This design was run with a modified .lib file in place of the original IHP SG13G2 PDK's. Gate delays, capacitances and power were changed (see the excerpt below), so these are not the results of the original IHP SG13G2. The PDK's .lef, .gds and wire RC files are unchanged.

## src/rtl/x7seg_capture.sv

```systemverilog
// Receive-side capture for a multiplexed, active-low 4-digit 7-segment bus.
// Debounces each digit slot, decodes the segments to hex and rebuilds the 16-bit value.
module x7seg_capture #(
  parameter int STABLE_CYC = 16,
  parameter int TIMEOUT    = 2000000,
  parameter int TO_W       = 21
) (
  input  logic        clk,
  input  logic        clr_n,
  input  logic [6:0]  smg_duan,
  input  logic [3:0]  smg_wei,
  input  logic        dp,
  output logic [15:0] value,
  output logic [3:0]  dp_mask,
  output logic        frame_vld,
  output logic        seg_err,
  output logic        wei_err,
  output logic        stale
);

  localparam int              CNT_W    = (STABLE_CYC > 1) ? $clog2(STABLE_CYC) : 1;
  localparam logic [CNT_W-1:0] CNT_LAST = CNT_W'(STABLE_CYC - 1);
  localparam logic [TO_W-1:0]  TO_MAX   = TO_W'(TIMEOUT);
  localparam logic [TO_W-1:0]  TO_PRE   = TO_W'(TIMEOUT - 1);

  localparam logic [1:0] ST_WAIT   = 2'd0;
  localparam logic [1:0] ST_SETTLE = 2'd1;
  localparam logic [1:0] ST_HELD   = 2'd2;

  // Sample layout: {wei[3:0], duan[6:0], dp}
  logic [11:0] sync_a;
  logic [11:0] sync_s;
  logic [11:0] samp;

  logic [1:0]       state;
  logic [CNT_W-1:0] cnt;

  logic [15:0]     nib_buf;
  logic [3:0]      dp_buf;
  logic [3:0]      mask;
  logic [TO_W-1:0] to_cnt;

  logic       changed;
  logic       eval_now;
  logic [1:0] dig_k;
  logic       one_hot;
  logic       multi;
  logic       dec_valid;
  logic [3:0] dec_nib;
  logic       capture;

  // Segment pattern to {valid, nibble}.
  function automatic logic [4:0] decode(input logic [6:0] d);
    logic [4:0] r;
    case (d)
      7'b0000001: r = 5'h10;
      7'b1001111: r = 5'h11;
      7'b0010010: r = 5'h12;
      7'b0000110: r = 5'h13;
      7'b1001100: r = 5'h14;
      7'b0100100: r = 5'h15;
      7'b0100000: r = 5'h16;
      7'b0001111: r = 5'h17;
      7'b0000000: r = 5'h18;
      7'b0000100: r = 5'h19;
      7'b0001000: r = 5'h1A;
      7'b1100000: r = 5'h1B;
      7'b0110001: r = 5'h1C;
      7'b1000010: r = 5'h1D;
      7'b0110000: r = 5'h1E;
      7'b0111000: r = 5'h1F;
      default:    r = 5'h00;
    endcase
    return r;
  endfunction

  // Synchronisers reset to the idle (all-high) bus so a blank bus after reset is not a change.
  // NOTE: sequential state always uses non-blocking assignments so every flop samples pre-edge values.
  always_ff @(posedge clk or negedge clr_n) begin
    if (!clr_n) begin
      sync_a <= '1;
      sync_s <= '1;
    end else begin
      sync_a <= {smg_wei, smg_duan, dp};
      sync_s <= sync_a;
    end
  end

  assign changed  = (sync_s != samp);
  assign eval_now = (state == ST_SETTLE) && !changed && (cnt == CNT_LAST);
  assign {dec_valid, dec_nib} = decode(samp[7:1]);

  // NOTE: every always_comb output gets a default first so no latch is inferred.
  always_comb begin
    dig_k   = 2'd0;
    one_hot = 1'b0;
    multi   = 1'b0;
    case (samp[11:8])
      4'b1110: begin dig_k = 2'd0; one_hot = 1'b1; end
      4'b1101: begin dig_k = 2'd1; one_hot = 1'b1; end
      4'b1011: begin dig_k = 2'd2; one_hot = 1'b1; end
      4'b0111: begin dig_k = 2'd3; one_hot = 1'b1; end
      4'b1111: ;
      default: multi = 1'b1;
    endcase
  end

  assign capture = eval_now && one_hot && dec_valid;

  // Debounce FSM: each stable period is evaluated once, on the last SETTLE cycle.
  always_ff @(posedge clk or negedge clr_n) begin
    if (!clr_n) begin
      state <= ST_WAIT;
      cnt   <= '0;
      samp  <= '1;
    end else begin
      case (state)
        ST_WAIT, ST_HELD: begin
          if (changed) begin
            samp  <= sync_s;
            cnt   <= '0;
            state <= ST_SETTLE;
          end
        end
        ST_SETTLE: begin
          if (changed) begin
            samp <= sync_s;
            cnt  <= '0;
          end else if (cnt == CNT_LAST) begin
            state <= ST_HELD;
          end else begin
            cnt <= cnt + CNT_W'(1);
          end
        end
        default: state <= ST_WAIT;
      endcase
    end
  end

  always_ff @(posedge clk or negedge clr_n) begin
    if (!clr_n) begin
      seg_err <= 1'b0;
      wei_err <= 1'b0;
      nib_buf <= '0;
      dp_buf  <= '0;
    end else begin
      seg_err <= eval_now && one_hot && !dec_valid;
      wei_err <= eval_now && multi;
      if (capture) begin
        nib_buf[{dig_k, 2'b00} +: 4] <= dec_nib;
        dp_buf[dig_k]                <= ~samp[0];
      end
    end
  end

  // Frame assembly and timeout; a capture beats a simultaneous timeout hit.
  always_ff @(posedge clk or negedge clr_n) begin
    if (!clr_n) begin
      value     <= '0;
      dp_mask   <= '0;
      frame_vld <= 1'b0;
      mask      <= '0;
      to_cnt    <= '0;
      stale     <= 1'b1;
    end else begin
      frame_vld <= 1'b0;
      if (mask == 4'hF) begin
        value     <= nib_buf;
        dp_mask   <= dp_buf;
        frame_vld <= 1'b1;
        mask      <= '0;
      end
      if (capture) begin
        mask[dig_k] <= 1'b1;
        to_cnt      <= '0;
        stale       <= 1'b0;
      end else if (to_cnt == TO_PRE) begin
        to_cnt <= TO_MAX;
        stale  <= 1'b1;
        mask   <= '0;
      end else if (to_cnt != TO_MAX) begin
        to_cnt <= to_cnt + TO_W'(1);
      end
    end
  end

endmodule

```

## config.mk

```make
export PLATFORM = ihp-sg13g2
export DESIGN_NAME = x7seg_capture
export DESIGN_NICKNAME = d
export VERILOG_FILES = /design/src/rtl/x7seg_capture.sv
export SDC_FILE = /design/constraint.sdc
export NUM_CORES = 1
export LEC_CHECK = 0
export ABC_CLOCK_PERIOD_IN_PS = 1300
export BUFFER_PORTS_ARGS = -buffer_cell sg13g2_buf_2
export CORE_MARGIN = 25
export CORE_UTILIZATION = 59
export CTS_BUF_LIST = sg13g2_buf_16
export CTS_CLUSTER_DIAMETER = 80
export DETAILED_ROUTE_END_ITERATION = 8
export LIB_FILES = /design/modified/sg13g2_stdcell_typ_1p20V_25C.lib
export PLACE_DENSITY = 0.82
export SLEW_MARGIN = 20
export SYNTH_ARGS = -nofsm -noshare
export SYNTH_HDL_FRONTEND = slang
export SYNTH_SLANG_ARGS = --single-unit
```

## constraint.sdc

```tcl
create_clock -name clk -period 1.3 [get_ports clk]
set_input_delay 0.13 -clock clk [delete_from_list [all_inputs] [get_ports clk]]
set_output_delay 0.13 -clock clk [all_outputs]
set_load 0.02 [all_outputs]
```

## ihp-sg13g2_excerpts/config.mk

```make
# From ihp-sg13g2/config.mk (excerpt)
# A value set with ?= is a default, which the design's own settings replace.
export DONT_USE_CELLS += \
sg13g2_lgcp_1 \
sg13g2_sighold \
sg13g2_slgcp_1 \
sg13g2_dfrbp_2
export MIN_ROUTING_LAYER    ?= Metal2
export MAX_ROUTING_LAYER    ?= Metal5
```

## ihp-sg13g2_excerpts/tech.lef

```lef
# From ihp-sg13g2/lef/sg13g2_tech.lef (excerpt)
LAYER Metal1
  TYPE ROUTING ;
  DIRECTION HORIZONTAL ;
  PITCH 0.42 ;
  WIDTH 0.16 ;
END Metal1
LAYER Metal2
  TYPE ROUTING ;
  DIRECTION VERTICAL ;
  PITCH 0.48 ;
  WIDTH 0.20 ;
END Metal2
LAYER Metal3
  TYPE ROUTING ;
  DIRECTION HORIZONTAL ;
  PITCH 0.42 ;
  WIDTH 0.20 ;
END Metal3
LAYER Metal4
  TYPE ROUTING ;
  DIRECTION VERTICAL ;
  PITCH 0.48 ;
  WIDTH 0.20 ;
END Metal4
LAYER Metal5
  TYPE ROUTING ;
  DIRECTION HORIZONTAL ;
  PITCH 0.42 ;
  WIDTH 0.20 ;
END Metal5
# From ihp-sg13g2/lef/sg13g2_stdcell.lef (excerpt)
SITE CoreSite
  CLASS CORE ;
  SIZE 0.48 BY 3.78 ;
END CoreSite
```

## ihp-sg13g2_excerpts/setRC.tcl

```tcl
# From ihp-sg13g2/setRC.tcl (excerpt)
# kohm/um and pF/um, for estimates until the routed wires are extracted.
set_layer_rc -layer Metal2 -resistance 2.53519E-03 -capacitance 1.69121E-04
set_layer_rc -layer Metal3 -resistance 1.54329E-03 -capacitance 1.82832E-04
set_layer_rc -layer Metal4 -resistance 6.31424E-04 -capacitance 1.66454E-04
set_layer_rc -layer Metal5 -resistance 6.84051E-04 -capacitance 8.57431E-05
set_wire_rc -signal -resistance 2.07259E-03 -capacitance 1.73072E-04
set_wire_rc -clock -resistance 2.48603E-03 -capacitance 1.44812E-04
```

## ihp-sg13g2_excerpts/modified/cells.lib

```liberty
/* Modified .lib (not the original IHP SG13G2 values) */
/* An excerpt, not the whole library; the values are the modified ones that the flow read. Cells:
   for some kinds of gate, the type with the most instances after synthesis (run 1). Some cells of
   the worst setup path after layout (run 1) are included. Some of that path's arcs have their delay
   table, with only the index points near the path's slews and loads. Of an arc's conditions, only
   those that set its delay on the path are kept. The other tables are samples, cut to their first
   index points. Everything else is left out. */
/* /design/modified/sg13g2_stdcell_typ_1p20V_25C.lib (modified) */
library (sg13g2_stdcell_typ_1p20V_25C) {
  delay_model : table_lookup;
  capacitive_load_unit (1,pf);
  leakage_power_unit : "1pW";
  time_unit : "1ns";
  voltage_unit : "1V";
  nom_voltage : 1.2;
  power_lut_template (POWER_7x7ds1) {
    variable_1 : input_transition_time;
    variable_2 : total_output_net_capacitance;
  }
  lu_table_template (TIMING_DELAY_7x7ds1) {
    variable_1 : input_net_transition;
    variable_2 : total_output_net_capacitance;
  }
  power_lut_template (passive_POWER_7x1ds1) {
    variable_1 : input_transition_time;
  }
  cell (sg13g2_a21oi_1) {
    area : 9.072;
    cell_leakage_power : 107.608;
    pin (Y) {
      direction : "output";
      function : "!((A1*A2)+B1)";
    }
    pin (A1) {
      direction : "input";
      capacitance : 0.00241114;
      rise_capacitance : 0.00238874;
      fall_capacitance : 0.00243354;
    }
    pin (A2) {
      direction : "input";
      capacitance : 0.00243959;
      rise_capacitance : 0.00247666;
      fall_capacitance : 0.00240253;
    }
    pin (B1) {
      direction : "input";
      capacitance : 0.00230263;
      rise_capacitance : 0.00235904;
      fall_capacitance : 0.00224623;
    }
  }
  cell (sg13g2_a221oi_1) {
    area : 14.5152;
    pin (Y) {
      direction : "output";
      function : "!((A1*A2)+(B1*B2)+C1)";
      timing () {
        related_pin : "A1";
        timing_sense : negative_unate;
        timing_type : combinational;
        when : "(A2 * B1 * !B2 * !C1)";
        cell_rise (TIMING_DELAY_7x7ds1) {
          index_1 ("0.0186, 0.0966");
          index_2 ("0.001, 0.0234");
          values ( \
            "0.123876, 0.356526", \
            "0.156759, 0.391848" \
          );
        }
      }
    }
    pin (A1) {
      direction : "input";
      capacitance : 0.00237324;
      rise_capacitance : 0.002353;
      fall_capacitance : 0.00239348;
    }
    pin (A2) {
      direction : "input";
      capacitance : 0.00240198;
      rise_capacitance : 0.00244061;
      fall_capacitance : 0.00236335;
    }
    pin (B1) {
      direction : "input";
      capacitance : 0.00233962;
      rise_capacitance : 0.00233297;
      fall_capacitance : 0.00234628;
    }
    pin (B2) {
      direction : "input";
      capacitance : 0.00241647;
      rise_capacitance : 0.0024682;
      fall_capacitance : 0.00236475;
    }
    pin (C1) {
      direction : "input";
      capacitance : 0.00228472;
      rise_capacitance : 0.0023467;
      fall_capacitance : 0.00222274;
    }
  }
  cell (sg13g2_and2_1) {
    area : 9.072;
    cell_leakage_power : 163.756;
    pin (X) {
      direction : "output";
      function : "(A*B)";
      timing () {
        related_pin : "A";
        timing_sense : positive_unate;
        timing_type : combinational;
        cell_rise (TIMING_DELAY_7x7ds1) {
          index_1 ("0.0186, 0.0966, 0.174");
          index_2 ("0.001, 0.0234");
          values ( \
            "0.0470712, 0.0959082", \
            "0.0699259, 0.119454", \
            "0.0849238, 0.135038" \
          );
        }
      }
    }
    pin (A) {
      direction : "input";
      capacitance : 0.00249171;
      rise_capacitance : 0.00249348;
      fall_capacitance : 0.00248993;
    }
    pin (B) {
      direction : "input";
      capacitance : 0.0024854;
      rise_capacitance : 0.00253771;
      fall_capacitance : 0.00243309;
    }
  }
  cell (sg13g2_buf_1) {
    area : 7.2576;
    pin (X) {
      direction : "output";
      function : "A";
      timing () {
        related_pin : "A";
        timing_sense : positive_unate;
        timing_type : combinational;
        cell_rise (TIMING_DELAY_7x7ds1) {
          index_1 ("0.0186, 0.0966");
          index_2 ("0.001, 0.0234, 0.039");
          values ( \
            "0.0397607, 0.092252, 0.127113", \
            "0.0663794, 0.119382, 0.1543" \
          );
        }
      }
    }
    pin (A) {
      direction : "input";
      capacitance : 0.00242183;
      rise_capacitance : 0.00245322;
      fall_capacitance : 0.00239043;
    }
  }
  cell (sg13g2_buf_8) {
    area : 23.5872;
    cell_leakage_power : 401.76;
    pin (X) {
      direction : "output";
      function : "A";
    }
    pin (A) {
      direction : "input";
      capacitance : 0.00916538;
      rise_capacitance : 0.00931847;
      fall_capacitance : 0.00901231;
    }
  }
  cell (sg13g2_dfrbpq_1) {
    area : 48.9888;
    cell_leakage_power : 536.042;
    pin (Q) {
      direction : "output";
      function : "IQ";
      timing () {
        related_pin : "CLK";
        timing_sense : non_unate;
        timing_type : rising_edge;
        cell_fall (TIMING_DELAY_7x7ds1) {
          index_1 ("0.0186, 0.0966");
          index_2 ("0.001, 0.0234, 0.039");
          values ( \
            "0.104914, 0.1422, 0.165737", \
            "0.130488, 0.16786, 0.19149" \
          );
        }
      }
    }
    pin (CLK) {
      direction : "input";
      capacitance : 0.0025758;
      rise_capacitance : 0.0027615;
      fall_capacitance : 0.00235916;
      internal_power () {
        rise_power (passive_POWER_7x1ds1) {
          index_1 ("0.0186, 0.0966, 0.174");
          values ( \
            "0.0194424, 0.0187625, 0.0188089" \
          );
        }
      }
    }
    pin (D) {
      direction : "input";
      capacitance : 0.00132025;
      rise_capacitance : 0.00131086;
      fall_capacitance : 0.00132964;
    }
    pin (RESET_B) {
      direction : "input";
      capacitance : 0.00473059;
      rise_capacitance : 0.00473983;
      fall_capacitance : 0.00472289;
    }
    ff (IQ,IQN) {
      clear : "RESET_B'";
      clocked_on : "CLK";
      next_state : "D";
    }
  }
  cell (sg13g2_inv_1) {
    area : 5.4432;
    cell_leakage_power : 57.9629;
    pin (Y) {
      direction : "output";
      function : "!(A)";
      timing () {
        related_pin : "A";
        timing_sense : negative_unate;
        timing_type : combinational;
        cell_rise (TIMING_DELAY_7x7ds1) {
          index_1 ("0.0186, 0.0966");
          index_2 ("0.001, 0.0234, 0.039");
          values ( \
            "0.0137783, 0.0568809, 0.0858518", \
            "0.0266884, 0.0853439, 0.115469" \
          );
        }
      }
    }
    pin (A) {
      direction : "input";
      capacitance : 0.0025807;
      rise_capacitance : 0.00262728;
      fall_capacitance : 0.00253414;
    }
  }
  cell (sg13g2_mux2_1) {
    area : 18.144;
    cell_leakage_power : 172.437;
    pin (X) {
      direction : "output";
      function : "(!S*A0)+(S*A1)";
      timing () {
        related_pin : "S";
        timing_sense : negative_unate;
        timing_type : combinational;
        when : "(A0 * !A1)";
        cell_fall (TIMING_DELAY_7x7ds1) {
          index_1 ("0.0966, 0.174");
          index_2 ("0.001, 0.0234");
          values ( \
            "0.141033, 0.195158", \
            "0.158478, 0.212505" \
          );
        }
      }
      internal_power () {
        related_pin : "S";
        rise_power (POWER_7x7ds1) {
          index_1 ("0.0186, 0.0966");
          index_2 ("0.001, 0.0234, 0.039");
          values ( \
            "0.00971214, 0.0101194, 0.0101488", \
            "0.00961441, 0.010001, 0.0100635" \
          );
        }
      }
    }
    pin (A0) {
      direction : "input";
      capacitance : 0.00247469;
      rise_capacitance : 0.00251248;
      fall_capacitance : 0.00243689;
    }
    pin (A1) {
      direction : "input";
      capacitance : 0.0025673;
      rise_capacitance : 0.00260494;
      fall_capacitance : 0.00252966;
    }
    pin (S) {
      direction : "input";
      capacitance : 0.00449478;
      rise_capacitance : 0.00453597;
      fall_capacitance : 0.00445359;
    }
  }
  cell (sg13g2_nand2_1) {
    area : 7.2576;
    cell_leakage_power : 60.9342;
    pin (Y) {
      direction : "output";
      function : "!(A*B)";
    }
    pin (A) {
      direction : "input";
      capacitance : 0.00279935;
      rise_capacitance : 0.00283981;
      fall_capacitance : 0.00275889;
    }
    pin (B) {
      direction : "input";
      capacitance : 0.00288878;
      rise_capacitance : 0.00300315;
      fall_capacitance : 0.00277439;
    }
  }
  cell (sg13g2_nand4_1) {
    area : 10.8864;
    pin (Y) {
      direction : "output";
      function : "!(A*B*C*D)";
      timing () {
        related_pin : "A";
        timing_sense : negative_unate;
        timing_type : combinational;
        cell_fall (TIMING_DELAY_7x7ds1) {
          index_1 ("0.174, 0.3294, 0.6408");
          index_2 ("0.001, 0.0234, 0.039");
          values ( \
            "0.0935668, 0.278525, 0.392364", \
            "0.11782, 0.333798, 0.453301", \
            "0.153353, 0.421697, 0.559144" \
          );
        }
      }
    }
    pin (A) {
      direction : "input";
      capacitance : 0.0027849;
      rise_capacitance : 0.0028154;
      fall_capacitance : 0.00275439;
    }
    pin (B) {
      direction : "input";
      capacitance : 0.00292003;
      rise_capacitance : 0.00301377;
      fall_capacitance : 0.00282628;
    }
    pin (C) {
      direction : "input";
      capacitance : 0.0029382;
      rise_capacitance : 0.00304427;
      fall_capacitance : 0.00283213;
    }
    pin (D) {
      direction : "input";
      capacitance : 0.00290936;
      rise_capacitance : 0.00302763;
      fall_capacitance : 0.0027911;
    }
  }
  cell (sg13g2_nor2_2) {
    area : 10.8864;
    cell_leakage_power : 145.958;
    pin (Y) {
      direction : "output";
      function : "!(A+B)";
    }
    pin (A) {
      direction : "input";
      capacitance : 0.00568725;
      rise_capacitance : 0.00564245;
      fall_capacitance : 0.00573206;
    }
    pin (B) {
      direction : "input";
      capacitance : 0.00549223;
      rise_capacitance : 0.0056361;
      fall_capacitance : 0.00534836;
    }
  }
  cell (sg13g2_nor2b_1) {
    area : 9.072;
    pin (Y) {
      direction : "output";
      function : "!(A+!B_N)";
      timing () {
        related_pin : "B_N";
        timing_sense : positive_unate;
        timing_type : combinational;
        cell_fall (TIMING_DELAY_7x7ds1) {
          index_1 ("0.0186, 0.0966");
          index_2 ("0.001, 0.0234");
          values ( \
            "0.0524465, 0.100498", \
            "0.0821682, 0.131271" \
          );
        }
      }
    }
    pin (A) {
      direction : "input";
      capacitance : 0.00286501;
      rise_capacitance : 0.00293743;
      fall_capacitance : 0.00279259;
    }
    pin (B_N) {
      direction : "input";
      capacitance : 0.00222061;
      rise_capacitance : 0.00225021;
      fall_capacitance : 0.00219103;
    }
  }
  cell (sg13g2_o21ai_1) {
    area : 9.072;
    cell_leakage_power : 89.9144;
    pin (Y) {
      direction : "output";
      function : "!((A1+A2)*B1)";
      timing () {
        related_pin : "A1";
        timing_sense : negative_unate;
        timing_type : combinational;
        cell_rise (TIMING_DELAY_7x7ds1) {
          index_1 ("0.0186, 0.0966, 0.174");
          index_2 ("0.001, 0.0234");
          values ( \
            "0.043447, 0.145358", \
            "0.0619764, 0.166421", \
            "0.0740246, 0.184447" \
          );
        }
      }
    }
    pin (A1) {
      direction : "input";
      capacitance : 0.00293325;
      rise_capacitance : 0.00301384;
      fall_capacitance : 0.00285266;
    }
    pin (A2) {
      direction : "input";
      capacitance : 0.00290632;
      rise_capacitance : 0.00306896;
      fall_capacitance : 0.00274368;
    }
    pin (B1) {
      direction : "input";
      capacitance : 0.00279238;
      rise_capacitance : 0.00287067;
      fall_capacitance : 0.00271409;
    }
  }
  cell (sg13g2_or3_1) {
    area : 12.7008;
    cell_leakage_power : 117.046;
    pin (X) {
      direction : "output";
      function : "(A+B+C)";
      timing () {
        related_pin : "A";
        timing_sense : positive_unate;
        timing_type : combinational;
        cell_rise (TIMING_DELAY_7x7ds1) {
          index_1 ("0.0186, 0.0966, 0.174");
          index_2 ("0.001, 0.0234");
          values ( \
            "0.0600375, 0.122943", \
            "0.0980611, 0.161334", \
            "0.123912, 0.1882" \
          );
        }
      }
    }
    pin (A) {
      direction : "input";
      capacitance : 0.00285365;
      rise_capacitance : 0.00286529;
      fall_capacitance : 0.00284203;
    }
    pin (B) {
      direction : "input";
      capacitance : 0.00278039;
      rise_capacitance : 0.00282082;
      fall_capacitance : 0.00273997;
    }
    pin (C) {
      direction : "input";
      capacitance : 0.00264339;
      rise_capacitance : 0.00274933;
      fall_capacitance : 0.00253746;
    }
  }
  cell (sg13g2_xor2_1) {
    area : 14.5152;
    cell_leakage_power : 166.335;
    pin (X) {
      direction : "output";
      function : "(A^B)";
      timing () {
        related_pin : "A";
        timing_sense : non_unate;
        timing_type : combinational;
        cell_rise (TIMING_DELAY_7x7ds1) {
          index_1 ("0.0186, 0.0966");
          index_2 ("0.001, 0.0234");
          values ( \
            "0.0575517, 0.186854", \
            "0.0855928, 0.219292" \
          );
        }
      }
      internal_power () {
        related_pin : "B";
        rise_power (POWER_7x7ds1) {
          index_1 ("0.0186, 0.0966, 0.174");
          index_2 ("0.001, 0.0234, 0.039");
          values ( \
            "0.0119487, 0.0112446, 0.0108807", \
            "0.0107769, 0.0106836, 0.0104484", \
            "0.0105152, 0.0105508, 0.0103782" \
          );
        }
      }
    }
    pin (A) {
      direction : "input";
      capacitance : 0.00499838;
      rise_capacitance : 0.00505788;
      fall_capacitance : 0.00493889;
    }
    pin (B) {
      direction : "input";
      capacitance : 0.00446798;
      rise_capacitance : 0.00453859;
      fall_capacitance : 0.00439737;
    }
  }
}
```

The following results are with the modified .lib, not the original.
# ---- Word-level counts from Yosys, hierarchy flattened
# Cells that the tools add are included.
dict set report word_totals {
  regBits 111
  latch_bits 0
  ramBits 0
  rom_bits 0
  input_bits 14
  out_inout_bits 24
  wordCells 101
  memories 0
}
dict set report classes {
  n_addsub 3
  multipliers 0
  div_mod_pow 0
  magnitude_cmp 2
  eq_ne 31
  shift 2
  n_mux 25
  bitwise_logic 2
  reduce_logical 21
}
# cell n
set op_table {}
lappend op_table {{5-bit one-hot mux with 16 select lines} 1}
lappend op_table {{21-bit 2-to-1 mux} 3}
lappend op_table {{7-bit by 6-bit equality test with 1-bit output (second input constant)} 5}
lappend op_table {{7-bit equality test (second input constant)} 4}
lappend op_table {{4-bit equality test (second input constant)} 6}
lappend op_table {{4-bit 2-to-1 mux} 6}
lappend op_table {{21-bit by 1-bit adder with 21-bit output (second input constant)} 1}
lappend op_table {{21-bit equality test (second input constant)} 1}
lappend op_table {{21-bit != test (second input constant)} 1}
lappend op_table {{16-bit bitwise mux} 1}
lappend op_table {{4-bit by 6-bit variable shift with 16-bit output (first input constant)} 1}
lappend op_table {{4-bit by 6-bit variable part select with 16-bit output} 1}
lappend op_table {{7-bit by 3-bit equality test with 1-bit output (second input constant)} 2}
lappend op_table {{7-bit by 4-bit equality test with 1-bit output (second input constant)} 2}
lappend op_table {{12-bit != test} 1}
lappend op_table {{4-bit one-hot mux with 2 select lines} 1}
lappend op_table {{7-bit by 1-bit equality test with 1-bit output (second input constant)} 1}
lappend op_table {{7-bit by 5-bit equality test with 1-bit output (second input constant)} 1}
lappend op_table {{1-bit logical AND} 7}
lappend op_table {{7-bit logical NOT} 1}
lappend op_table {{1-bit 2-to-1 mux} 6}
lappend op_table {{2-bit 2-to-1 mux} 3}
lappend op_table {{4-bit negator with 6-bit output} 1}
lappend op_table {{2-bit one-hot mux with 3 select lines} 1}
lappend op_table {{other kinds (24)} 28}

# ---- Depth between registers and ports, before layout
# Gate-level depths: netlist (run 1).
dict set report depth {
  depth_word 8
  mapped_depth 10
  mapped_depth_nobuf 6
}

# ---- Worst setup path before layout (run 1)
# No wires, ideal clock.
dict set report synth_timing {
  kind {register to register}
  from {reg samp[1]}
  to {reg nib_buf[8]}
  t_arrival_ps 1073
  setup_slack_ps 145
  stages_incl_launch_ff 11
  path_buffers 4
  path_cell_list {dfrbpq_1 > buf_16 > and2_1 > buf_4 > mux2_1 > a221oi_1 > nand4_1 > buf_4 > nand4_1 > buf_4 > mux2_1}
}
dict set report synth_between {
  elab_chain_len 6
  elab_cells_between_ends 25
  classes_between {eq/ne: 16; shift: 1; mux: 2; reduce/logical: 6}
}
# element line
set synth_rtl {}
lappend synth_rtl {{from (decl)} 33} ;# logic [11:0] samp;
lappend synth_rtl {{from (signal assigned)} 120} ;# samp <= sync_s;
lappend synth_rtl {{from (signal assigned)} 127} ;# samp <= sync_s;
lappend synth_rtl {{branches (longest 6 deep; another with 5-bit one-hot mux with 16 select lines)} n/a}
lappend synth_rtl {{to (signal, indexed assignment)} 150} ;# nib_buf[{dig_k, 2'b00} +: 4] <= dec_nib;
lappend synth_rtl {{to (decl)} 38} ;# logic [15:0] nib_buf;
# Several ways; the timed one is not identified.
# A chain may end at the register's enable or synchronous reset.

# ---- Worst setup path after layout (run 1)
dict set report layout_timing {
  from {reg samp[2]}
  to {reg dp_buf[2]}
}
dict set report layout_between {
  elab_chain_len 6
  elab_cells_between_ends 23
  classes_between {eq/ne: 16; mux: 1; reduce/logical: 6}
}
# element line
set layout_rtl {}
lappend layout_rtl {{branches (longest 5 deep; another with 5-bit one-hot mux with 16 select lines)} n/a}
lappend layout_rtl {{1-bit logical AND *} 108} ;# assign capture = eval_now && one_hot && dec_valid;
lappend layout_rtl {{to (signal, indexed assignment)} 151} ;# dp_buf[dig_k] <= ~samp[0];
lappend layout_rtl {{to (decl)} 39} ;# logic [3:0] dp_buf;
# Every way passes the cells marked *.

# ---- Use of the excerpt's cells after synthesis (run 1)
# cell n area_um2
set synth_cells_by_type {}
lappend synth_cells_by_type {dfrbpq_1 111 5437.8}
lappend synth_cells_by_type {mux2_1 53 961.6}
lappend synth_cells_by_type {inv_1 27 147.0}
lappend synth_cells_by_type {nand2_1 23 166.9}
lappend synth_cells_by_type {xor2_1 21 304.8}
lappend synth_cells_by_type {nand4_1 21 228.6}
lappend synth_cells_by_type {nor2_2 21 228.6}
lappend synth_cells_by_type {o21ai_1 17 154.2}
lappend synth_cells_by_type {buf_8 9 212.3}
lappend synth_cells_by_type {buf_1 8 58.1}
lappend synth_cells_by_type {a21oi_1 7 63.5}
lappend synth_cells_by_type {and2_1 5 45.4}
lappend synth_cells_by_type {nor2b_1 5 45.4}
lappend synth_cells_by_type {a221oi_1 3 43.5}
lappend synth_cells_by_type {or3_1 3 38.1}
lappend synth_cells_by_type {{other types (19)} 97 1126.7}
lappend synth_cells_by_type {{all cells} 431 9262.5}

# ---- Slew, load and delay along the final worst setup path (run 1)
# Extracted parasitics: loads include the wires, and delays are computed at the effective capacitance, not at the whole load.
dict set report layout_launch {
  kind {register to register}
  launch_clock_arrival_ns 0.1763
}
# cell arc edges input_wire_delay_ns in_slew_ns output_load_pF cell_delay_ns
set layout_arcs {}
lappend layout_arcs {dfrbpq_1 {CLK -> Q} {rise -> fall} 0.0000 0.0194 0.0287 0.1502}
lappend layout_arcs {buf_2 {A -> X} {fall -> fall} 0.0002 0.0638 0.0324 0.0996}
lappend layout_arcs {nor2b_1 {B_N -> Y} {fall -> fall} 0.0001 0.0496 0.0129 0.0900}
lappend layout_arcs {a221oi_1 {A1 -> Y} {fall -> rise} 0.0002 0.0464 0.0143 0.2737}
lappend layout_arcs {nand4_1 {A -> Y} {rise -> fall} 0.0003 0.2739 0.0075 0.1683}
lappend layout_arcs {buf_2 {A -> X} {fall -> fall} 0.0001 0.1374 0.0140 0.1023}
lappend layout_arcs {buf_2 {A -> X} {fall -> fall} 0.0001 0.0296 0.0147 0.0676}
lappend layout_arcs {nand4_1 {A -> Y} {fall -> rise} 0.0001 0.0277 0.0065 0.0427}
lappend layout_arcs {buf_1 {A -> X} {rise -> rise} 0.0001 0.0502 0.0283 0.1140}
lappend layout_arcs {mux2_1 {S -> X} {rise -> fall} 0.0004 0.0970 0.0046 0.1499}
dict set report layout_capture {
  t_arrival_ns 1.4363
  required_ns 1.3911
  setup_slack_ns -0.0452
}

The following results are with the modified .lib, not the original.
==> metrics.yaml, run 1 <==
avgRoutedWirePerCell_um: 26.3
cts_buffers: 17
synth_ff_type: "dfrbpq_1"
cp-startpoint: "samp[2]$_DFFE_PN1P_"
remaining_drc_errors: 0
drtAntennaViolNets: 0
io_pins: 38
p_int_mw: 10.4
dpl_worst_slack_ns: 0.00844
multiInputGateArea_mm2: 0.00330
seq_area_mm2: 0.00545
fmax_mhz: 743
finalSetupViolCount: 16
r2r_cells: 9
syn_inst: 431
drtIter0Drc: 278
hp-class: "in -> async"
fin_crit_sh: 1.03
dpl_cell_area_mm2: 0.00955
syn2layout_area_growth_pct: 16.2
end_kind: "flop"
crit_top_cell: "buf_2"
wl_mm: 14.1
drive_gt1_frac: 0.215
via_count: 3405
synth_top_area_frac: 0.587
maxCapViolCount: 0
worst_slack_ns: -0.0452
use_metal3: 0.0882
netlist_area_mm2: 0.00926
avgSynthCellArea_um2: 21.5
crit_type: "reg -> reg"
worstPathArrival_ns: 1.44
swShare: 0.0914
tap_cells: 0
fp.dieW_um: 175
cts_tree: "built"
violations: "fanout limit, setup timing"
core_area_mm2: 0.0151
fillCellCount: 601
cpPeakStageDelay_ns: 0.27
use_metal2: 0.163
antenna_found_initial: 0
yosysTopAreaCell: "dfrbpq_1"
num_rows: 32
design_area_mm2: 0.0108
hold_viol: 0
power.total_mw: 11.5
cp.required_ns: 1.39
ir_drop_uv: 14000
cp_max_fo: 6
syn-num-nets: 445
p_leak_nw: 352
synthTopCellsByArea: "dfrbpq_1 (59%), mux2_1 (10%), xor2_1 (3.3%)"
min_period_ns: 1.35
power_frac_clock: 0.263
grt_util_metal4: 0.00724
grt_max_degree: 17
grt_first_pass_wirelength_mm: 22.0
grt_busiest_layer: "Metal2"
antenna_cells: 0
final_util: 0.713
critPathSlowestCell: "a221oi_1"
grt.overflow.total: 0
clock_latency_ns: 0.18
p_switching_mw: 1.05
synth_seq_cells: 111
skew_ns: 0.0210
path_cells: "buf_2, nor2b_1, a221oi_1, nand4_1, buf_2, buf_2, nand4_1, buf_1, mux2_1"
place_congestion: 0.504
hpwl_mm: 9.95
ys_seq_area_frac: 0.587
relSlewSlack: 0.887
reg2reg_from: "samp[2]$_DFFE_PN1P_"
cts_max_path_buffers: 2
die_h_um: 175
combPwrFrac: 0.022
via_per_inst: 6.36
die-area_mm2: 0.0307
ys_types: 34
grt_pass1_vias: 3356
cts_sinks: 111
startpoint_type: "flop"
port_buffers: 37
outcome: "finished with violations"
seqPwrFrac: 0.715
synth_warnings: 1
drtPass1Iterations: 4
cts-htree-levels: 4
grtUsageTotal: 0.0622
cts_root_buf: "buf_16"
path_clk_slew_ns: 0.02
num-nets-final: 550
place_inst: 489
final_cells: 535
pwr_density_cell_mw_per_mm2: 1060
drv_fanout: 1
drv_slew: 0
tightestPinTransition_ns: 0.283
initial_core_util: 0.614
Yosys cell counts, drive strengths merged, types with 2 or more instances:
master,instances
a21o,4
a21oi,8
a221oi,3
and2,5
and4,4
buf,28
dfrbpq,111
inv,27
mux2,53
nand2,24
nand2b,10
nand3,13
nand4,21
nor2,35
nor2b,7
nor3,9
nor4,12
o21ai,17
or2,2
or3,3
xnor2,13
xor2,21
placed cells by master, fill, tap and decap left out:
cell	count
buf_16	17
nand3_1	13
buf_4	2
nor3_2	3
xor2_1	21
or3_1	3
nor2_2	22
inv_1	28
a221oi_1	3
nor2b_1	4
nand2_1	22
xnor2_1	13
buf_2	46
nand4_1	21
buf_1	51
nor3_1	6
nor2_1	13
dfrbpq_2	7
nand2b_1	8
o21ai_1	17
nor4_1	5
nand2b_2	2
buf_8	3
a21oi_1	7
a21o_1	4
and3_1	1
and4_1	4
a21oi_2	1
nor4_2	7
dlygate4sd3_1	12
or2_1	2
mux2_1	53
and2_1	5
dfrbpq_1	104
nand2_2	2
nor2b_2	3
through the flow:
step / hold WS [ns] / TNS (ns)
6_report: 0.109 / -0.428
5_1_grt: 0.0571 / -5.55
4_1_cts: 0.00180 / 0
3_5_place_dp: 0.124 / 0
3_3_place_gp: 0.124 / 0
2_1_floorplan: 0.124 / 0
final cells by class:
type | count | share of cell area
clock buffer | 17 | 0.0717
timing repair buffer | 114 | 0.101
clock inverter | 1 | 0.000506
multi-input combinational | 265 | 0.307
inverter | 27 | 0.0137
sequential | 111 | 0.507
what timing repair did:
item / 4_1_cts / 5_1_grt
hold endpoints to repair: 8 / 4
cloned: 0 / 0
hold buffers: 8 / 4
pin swaps: 2 / 19
gates resized for setup: 1 / 23
setup endpoints to repair: 19 / 57
setup buffers: 4 / 12
cell families after synthesis:
group,count (synthesis),share of synthesized area
and+or+nand+nor,146,0.157
muxes,53,0.104
xor gates and xnor gates,34,0.0533
AOI/OAI and AO/OA,32,0.0353
buffers and inverters,55,0.0633
DFF,111,0.587
worst paths after layout:
path                                         endpoint  slack (ns)
worst min-delay path              sync_s[3]$_DFF_PN1_        0.11
max in group asynchronous       to_cnt[4]$_DFFE_PN0P_        0.77
worst max register to register  dp_buf[2]$_DFFE_PN0P_       -0.05
worst min register to register   sync_s[10]$_DFF_PN1_        0.13
worst max-delay path            dp_buf[2]$_DFFE_PN0P_       -0.05
min in group clk                 sync_s[10]$_DFF_PN1_        0.13
power by group through the flow:
stage | combinational, mW | sequential [mW] | clock (mW)
floorplan | 0.149 | 8.22 | 0
global placement | 0.197 | 8.22 | 0
detailed placement | 0.203 | 8.23 | 0
CTS | 0.224 | 8.18 | 3.06
global route | 0.269 | 8.19 | 3.18
finish | 0.247 | 8.19 | 3.02
flip-flops by register name, indices dropped and copies added (netlist names), 2 cells and up:
| name | count |
|---|---|
| samp | 12 |
| nib_buf | 16 |
| value | 16 |
| mask | 4 |
| state | 2 |
| sync_a | 12 |
| dp_mask | 4 |
| cnt | 4 |
| to_cnt | 21 |
| sync_s | 12 |
| dp_buf | 4 |
per-layer routing:
| metal | wire (um) | share of wire | up-vias |
|---|---|---|---|
| Metal5 | 0 | 0 | - |
| Metal4 | 1070 | 0.076 | 0 |
| Metal3 | 5630 | 0.40 | 133 |
| Metal2 | 7350 | 0.52 | 1502 |
| Metal1 | - | - | 1770 |
critical path, delay by kind of cell, from the launching register on:
family / cells / cell delay [ns]
compound gates: 1 / 0.27
mux: 1 / 0.15
flops: 1 / 0.15
simple gates: 3 / 0.30
buf+inv: 4 / 0.38
Power figures use the tool's default switching activity.
==> run 2, diff against run 1 <==
--- a/config.mk
+++ b/config.mk
@@ -5,15 +5,16 @@
 export SDC_FILE = /design/constraint.sdc
 export NUM_CORES = 1
 export LEC_CHECK = 0
-export ABC_CLOCK_PERIOD_IN_PS = 1300
+export ABC_CLOCK_PERIOD_IN_PS = 1680
 export BUFFER_PORTS_ARGS = -buffer_cell sg13g2_buf_2
+export CAP_MARGIN = 20
 export CORE_MARGIN = 25
-export CORE_UTILIZATION = 59
+export CORE_UTILIZATION = 64
 export CTS_BUF_LIST = sg13g2_buf_16
 export CTS_CLUSTER_DIAMETER = 80
 export DETAILED_ROUTE_END_ITERATION = 8
 export LIB_FILES = /design/modified/sg13g2_stdcell_typ_1p20V_25C.lib
-export PLACE_DENSITY = 0.82
+export PLACE_DENSITY_LB_ADDON = 0.08
 export SLEW_MARGIN = 20
 export SYNTH_ARGS = -nofsm -noshare
 export SYNTH_HDL_FRONTEND = slang
==> constraint.sdc (replaced) <==
create_clock -name clk -period 1.68 [get_ports clk]
set_input_delay 0.168 -clock clk [delete_from_list [all_inputs] [get_ports clk]]
set_output_delay 0.168 -clock clk [all_outputs]
set_load 0.02 [all_outputs]
The following results are with the modified .lib, not the original.
==> run 2 against run 1 <==
Against the previous run:
- the run ends with fanout limit unresolved
- register-to-register slack better by 0.28 ns
- non-clock buffer count down 37
- fmax is 7.2% lower
- worst setup slack improved by 0.28 ns
- clock power decreased by 23%
- sequential share of layout area rose by 2.5 points
- combinational power decreased by 36%
- final area fell by 5.0%
- routed wire length shrank 8.4%
- first-iteration DRC count shrank 24%
==> metrics.yaml, run 2 (synthesis gave the netlist of run 1 again) <==
io_pins: 38
cts_buffers: 17
ir_drop_uv: 17300
via_per_inst: 6.42
largest_register: "to_cnt"
dr_wl_metal4_um: 397
final_cells: 498
outcome: "finished with violations"
wl_metal2_mm: 7.04
reg2reg_slack_ns: 0.23
post-cts-setup-buffers: 0
wl_mm: 12.9
fillCellCount: 551
port_buffers: 37
hp-start: "smg_wei[3]"
seq_area_mm2: 0.00544
dpl_worst_slack_ns: 0.245
die_h_um: 170
r2r_cells: 7
cts_sinks: 111
tap_cells: 0
drtPass1Iterations: 4
critPathSlowestCell: "nand4_1"
hold_viol: 0
timing.rr.end: "nib_buf[6]$_DFFE_PN0P_"
grt_max_degree: 17
p_leak_nw: 308
num_rows: 31
cts_root_buf: "buf_16"
grt_first_pass_wirelength_mm: 21.5
drv_fanout: 1
end_kind: "flop"
worst_slack_ns: 0.230
worstPathArrival_ns: 1.54
path_cells: "buf_1, nand3_1, nor4_1, a221oi_1, nand4_1, nand4_1, mux2_1"
cp_top_family: "simple AND/OR/NAND/NOR gates"
antenna_cells: 0
path_clk_slew_ns: 0.02
grtUsageTotal: 0.0650
cts_max_path_buffers: 2
skew_ns: 0.00710
ctsHoldBuffers: 0
cpPeakStageDelay_ns: 0.35
fmax_mhz: 690
antenna_found_initial: 0
maxCapViolCount: 0
grt_pass1_vias: 3348
whs_path_depth: 2
drtIter0Drc: 211
pwr_density_cell_mw_per_mm2: 862
fp.dieW_um: 170
final_common_cell: "dfrbpq_1"
drive_gt1_frac: 0.171
hp-class: "in -> reg"
cts-htree-levels: 4
clock_latency_ns: 0.17
finalSetupViolCount: 0
final_cell_mix: "dfrbpq_1 (111), mux2_1 (53), buf_1 (40)"
initial_core_util: 0.661
avgRoutedWirePerCell_um: 25.8
die-area_mm2: 0.0290
hpwl_mm: 9.70
post_cts_resized: 0
violations: "fanout limit"
cts_tree: "built"
power.total_mw: 8.82
worstPathBufferInverterCount: 1
cp.required_ns: 1.77
drv_slew: 0
place_inst: 480
remaining_drc_errors: 0
rsz0062_at_grt: "false"
dpl_cell_area_mm2: 0.00945
design_area_mm2: 0.0102
via_count: 3196
syn2layout_area_growth_pct: 10.4
place_congestion: 0.498
core_area_mm2: 0.0140
crit_top_cell: "nand4_1"
worstHoldEndpoint: "sync_a[11]$_DFF_PN1_"
num-nets-final: 513
top_regs: "to_cnt (21), nib_buf (16), value (16)"
final_util: 0.730
min_period_ns: 1.45
drtAntennaViolNets: 0
startpoint_type: "flop"
largest_reg_flops: 21
tns_ns: 0
relSlewSlack: 0.844
fin_crit_sh: 0.863
wl_metal3_mm: 5.43
multiInputGateArea_mm2: 0.00324
tightestPinTransition_ns: 0.390
hold_slack_ns: 0.0723
crit_type: "reg -> reg"
reg2reg_from: "samp[6]$_DFFE_PN1P_"
cp_max_fo: 6
grt.overflow.total: 0
run 2: per-layer routing:
layer,global-route usage,vias to the layer above,share of wire
Metal2,0.172,1408,0.55
Metal4,0,2,0.031
Metal1,-,1703,-
Metal5,0,-,0.00070
Metal3,0.0961,83,0.42
run 2: layout make-up:
| cell class | instances | area share |
|---|---|---|
| Clock inverter | 1 | 0.000532 |
| Inverter | 27 | 0.0144 |
| Multi-Input combinational cell | 265 | 0.317 |
| Clock buffer | 17 | 0.0754 |
| Timing Repair Buffer | 77 | 0.0612 |
| Sequential cell | 111 | 0.532 |
run 2: how the worst max path moves through the flow:
| stage | from | endpoint | cells after the start |
|---|---|---|---|
| finish | samp[6]$_DFFE_PN1P_ | nib_buf[6]$_DFFE_PN0P_ | 7 |
| global route | samp[6]$_DFFE_PN1P_ | dp_buf[1]$_DFFE_PN0P_ | 7 |
| CTS | samp[6]$_DFFE_PN1P_ | nib_buf[6]$_DFFE_PN0P_ | 7 |
| detailed placement | samp[6]$_DFFE_PN1P_ | nib_buf[5]$_DFFE_PN0P_ | 7 |
| global placement | samp[6]$_DFFE_PN1P_ | nib_buf[5]$_DFFE_PN0P_ | 7 |
| floorplan | samp[1]$_DFFE_PN1P_ | nib_buf[8]$_DFFE_PN0P_ | 10 |
run 2: power by group:
group	switching (mW)	internal, mW
combinational	0.0857	0.0718
clock	0.691	1.64
sequential	0.0178	6.31
==> run 3, diff against run 2 <==
--- a/config.mk
+++ b/config.mk
@@ -5,11 +5,12 @@
 export SDC_FILE = /design/constraint.sdc
 export NUM_CORES = 1
 export LEC_CHECK = 0
+export ABC_AREA = 1
 export ABC_CLOCK_PERIOD_IN_PS = 1680
 export BUFFER_PORTS_ARGS = -buffer_cell sg13g2_buf_2
 export CAP_MARGIN = 20
 export CORE_MARGIN = 25
-export CORE_UTILIZATION = 64
+export CORE_UTILIZATION = 63
 export CTS_BUF_LIST = sg13g2_buf_16
 export CTS_CLUSTER_DIAMETER = 80
 export DETAILED_ROUTE_END_ITERATION = 8
The following results are with the modified .lib, not the original.
==> run 3 against run 2 <==
Against the previous run:
- non-clock buffer count down 9
- fmax increased by 6.6%
- the run still ends with fanout limit unresolved
- cell count rose by 11%
- clock-buffer cell count unchanged
- hold slack gained 0.0046 ns
- largest cell class unchanged
- sequential cell count is the same
- routed wire length decreased by 1.3%
- power shrank 0.29%
- synthesized cell count rose by 13%
- global-route usage decreased by 0.16 points
- final area decreased by 2.2%
- largest power group unchanged
- worst setup slack better by 0.090 ns
==> metrics.yaml, run 3 <==
initial_core_util: 0.643
die_h_um: 169
cts_buffers: 17
fin_crit_sh: 0.809
place_inst: 537
tns_ns: 0
cts_sinks: 111
pwr_density_cell_mw_per_mm2: 879
fmax_mhz: 735
ctsHoldBuffers: 0
num-nets-final: 570
cts_root_buf: "buf_16"
skew_ns: 0.00734
grt.overflow.total: 0
wl_mm: 12.7
min_period_ns: 1.36
fp.dieW_um: 169
maxCapViolCount: 0
via_count: 3357
drtPass1Iterations: 5
worstPathArrival_ns: 1.44
avgSynthCellArea_um2: 18.3
relSlewSlack: 0.812
place_congestion: 0.499
cp_max_fo: 8
post-synth-top-count-cell: "dfrbpq_1"
synth_top_area_frac: 0.609
io_pins: 38
cts_max_path_buffers: 2
synth_warnings: 1
multiInputGateArea_mm2: 0.00282
ys_types: 30
cts-htree-levels: 4
clock_latency_ns: 0.17
ys_seq_area_frac: 0.609
drtIter0Drc: 195
drv_fanout: 1
grtUsageTotal: 0.0634
finalSetupViolCount: 0
syn_inst: 487
hp-class: "in -> reg"
final_cells: 555
post-cts-setup-buffers: 0
drtAntennaViolNets: 0
num_rows: 31
yosysTopAreaCell: "dfrbpq_1"
end_kind: "flop"
outcome: "finished with violations"
antenna_cells: 0
syn-num-nets: 501
grt_pass1_vias: 3494
worst_slack_ns: 0.320
synthTopCellsByArea: "dfrbpq_1 (61%), o21ai_1 (7.6%), nand2_1 (4.5%)"
final_cell_mix: "dfrbpq_1 (111), o21ai_1 (75), inv_1 (74)"
crit_type: "reg -> reg"
final_common_cell: "dfrbpq_1"
violations: "fanout limit"
via_per_inst: 6.05
tightestPinTransition_ns: 0.472
antenna_found_initial: 0
core_area_mm2: 0.0139
remaining_drc_errors: 0
grt_max_degree: 17
synth_ff_type: "dfrbpq_1"
synth_seq_cells: 111
grt_first_pass_wirelength_mm: 21.3
cp.required_ns: 1.76
largest_reg_flops: 21
ir_drop_uv: 14600
hpwl_mm: 9.80
tap_cells: 0
final_util: 0.720
fillCellCount: 590
largest_register: "to_cnt"
startpoint_type: "flop"
post_cts_resized: 0
avgRoutedWirePerCell_um: 22.9
drv_slew: 0
netlist_top_cells_count: "dfrbpq_1 (111), o21ai_1 (75), inv_1 (73), nand2_1 (55), nor2_1 (29)"
cts_tree: "built"
netlist_area_mm2: 0.00893
port_buffers: 37
hold_slack_ns: 0.0768
die-area_mm2: 0.0286
path_clk_slew_ns: 0.02
seq_area_mm2: 0.00544
syn2layout_area_growth_pct: 12.0
hold_viol: 0
top_regs: "to_cnt (21), nib_buf (16), value (16)"
dpl_worst_slack_ns: 0.349
rsz0062_at_grt: "false"
drive_gt1_frac: 0.121
p_leak_nw: 309
==> run 3: changes by cell type after synthesis, sizes merged, moves of 5 or more <==
cell    before  now
nor3         9   29
mux2        53   22
nor2        35   30
nand2       24   60
o21ai       17   75
buf         28   18
inv         27   74
and3         1    7
a21oi        8    2
nand2b      10    3
nand4       21    4
xor2        21    2
==> run 3: final timing paths <==
kind | startpoint | end | slack (ns) | cells after the start
max | samp[1]$_DFFE_PN1P_ | nib_buf[5]$_DFFE_PN0P_ | 0.32 | 10
min | smg_duan[4] | sync_a[5]$_DFF_PN1_ | 0.08 | 2
max reg2reg | samp[1]$_DFFE_PN1P_ | nib_buf[5]$_DFFE_PN0P_ | 0.32 | 10
min reg2reg | sync_a[11]$_DFF_PN1_ | sync_s[11]$_DFF_PN1_ | 0.13 | 0
max in group asynchronous | clr_n | samp[7]$_DFFE_PN1P_ | 1.01 | 4
min in group asynchronous | clr_n | to_cnt[4]$_DFFE_PN0P_ | 0.17 | 1
==> run 3: metal layers <==
metal   wire, um  global-route usage  vias to the layer above
Metal3      5940               0.107                       68
Metal2      6470               0.151                     1467
Metal4       289                   0                        4
Metal1         -                   -                     1818
Metal5        18                   0                        -
==> run 3: logic make-up after synthesis <==
kind of cell    share of synthesized area
simple gates                        0.170
flops                               0.609
buf+inv                            0.0754
compound gates                     0.0796
mux                                0.0447
xor+xnor                           0.0211
==> run 3: metrics by stage <==
stage,power [mW],instance area [um2]
final,8.79,10000
after global routing,8.94,10000
after CTS,8.83,10000
after detailed placement,6.49,9220
after global placement,6.49,9220
after floorplan,6.43,8930
==> run 3: worst max-delay path, stage by stage, from the launching register on <==
cell and delay (ns):
dfrbpq_1 0.15, xnor2_1 0.11, nand2_1 0.06, nor3_1 0.10
nand3_1 0.21, nor3_2 0.19, nand2_2 0.10, buf_1 0.12
buf_1 0.12, o21ai_1 0.08, o21ai_1 0.04
==> run 3: where the power goes <==
group / internal (mW) / total, mW / switching (mW)
sequential: 6.31 / 6.33 / 0.0186
combinational: 0.0550 / 0.129 / 0.0742
clock: 1.64 / 2.33 / 0.692
total: 8.01 / 8.79 / 0.785
==> run 3: area by class of cell <==
class,count,area share
Sequential cell,111,0.544
Multi-Input combinational cell,284,0.282
Clock buffer,17,0.0771
Timing Repair Buffer,68,0.0562
Inverter,74,0.0405
Clock inverter,1,0.000544
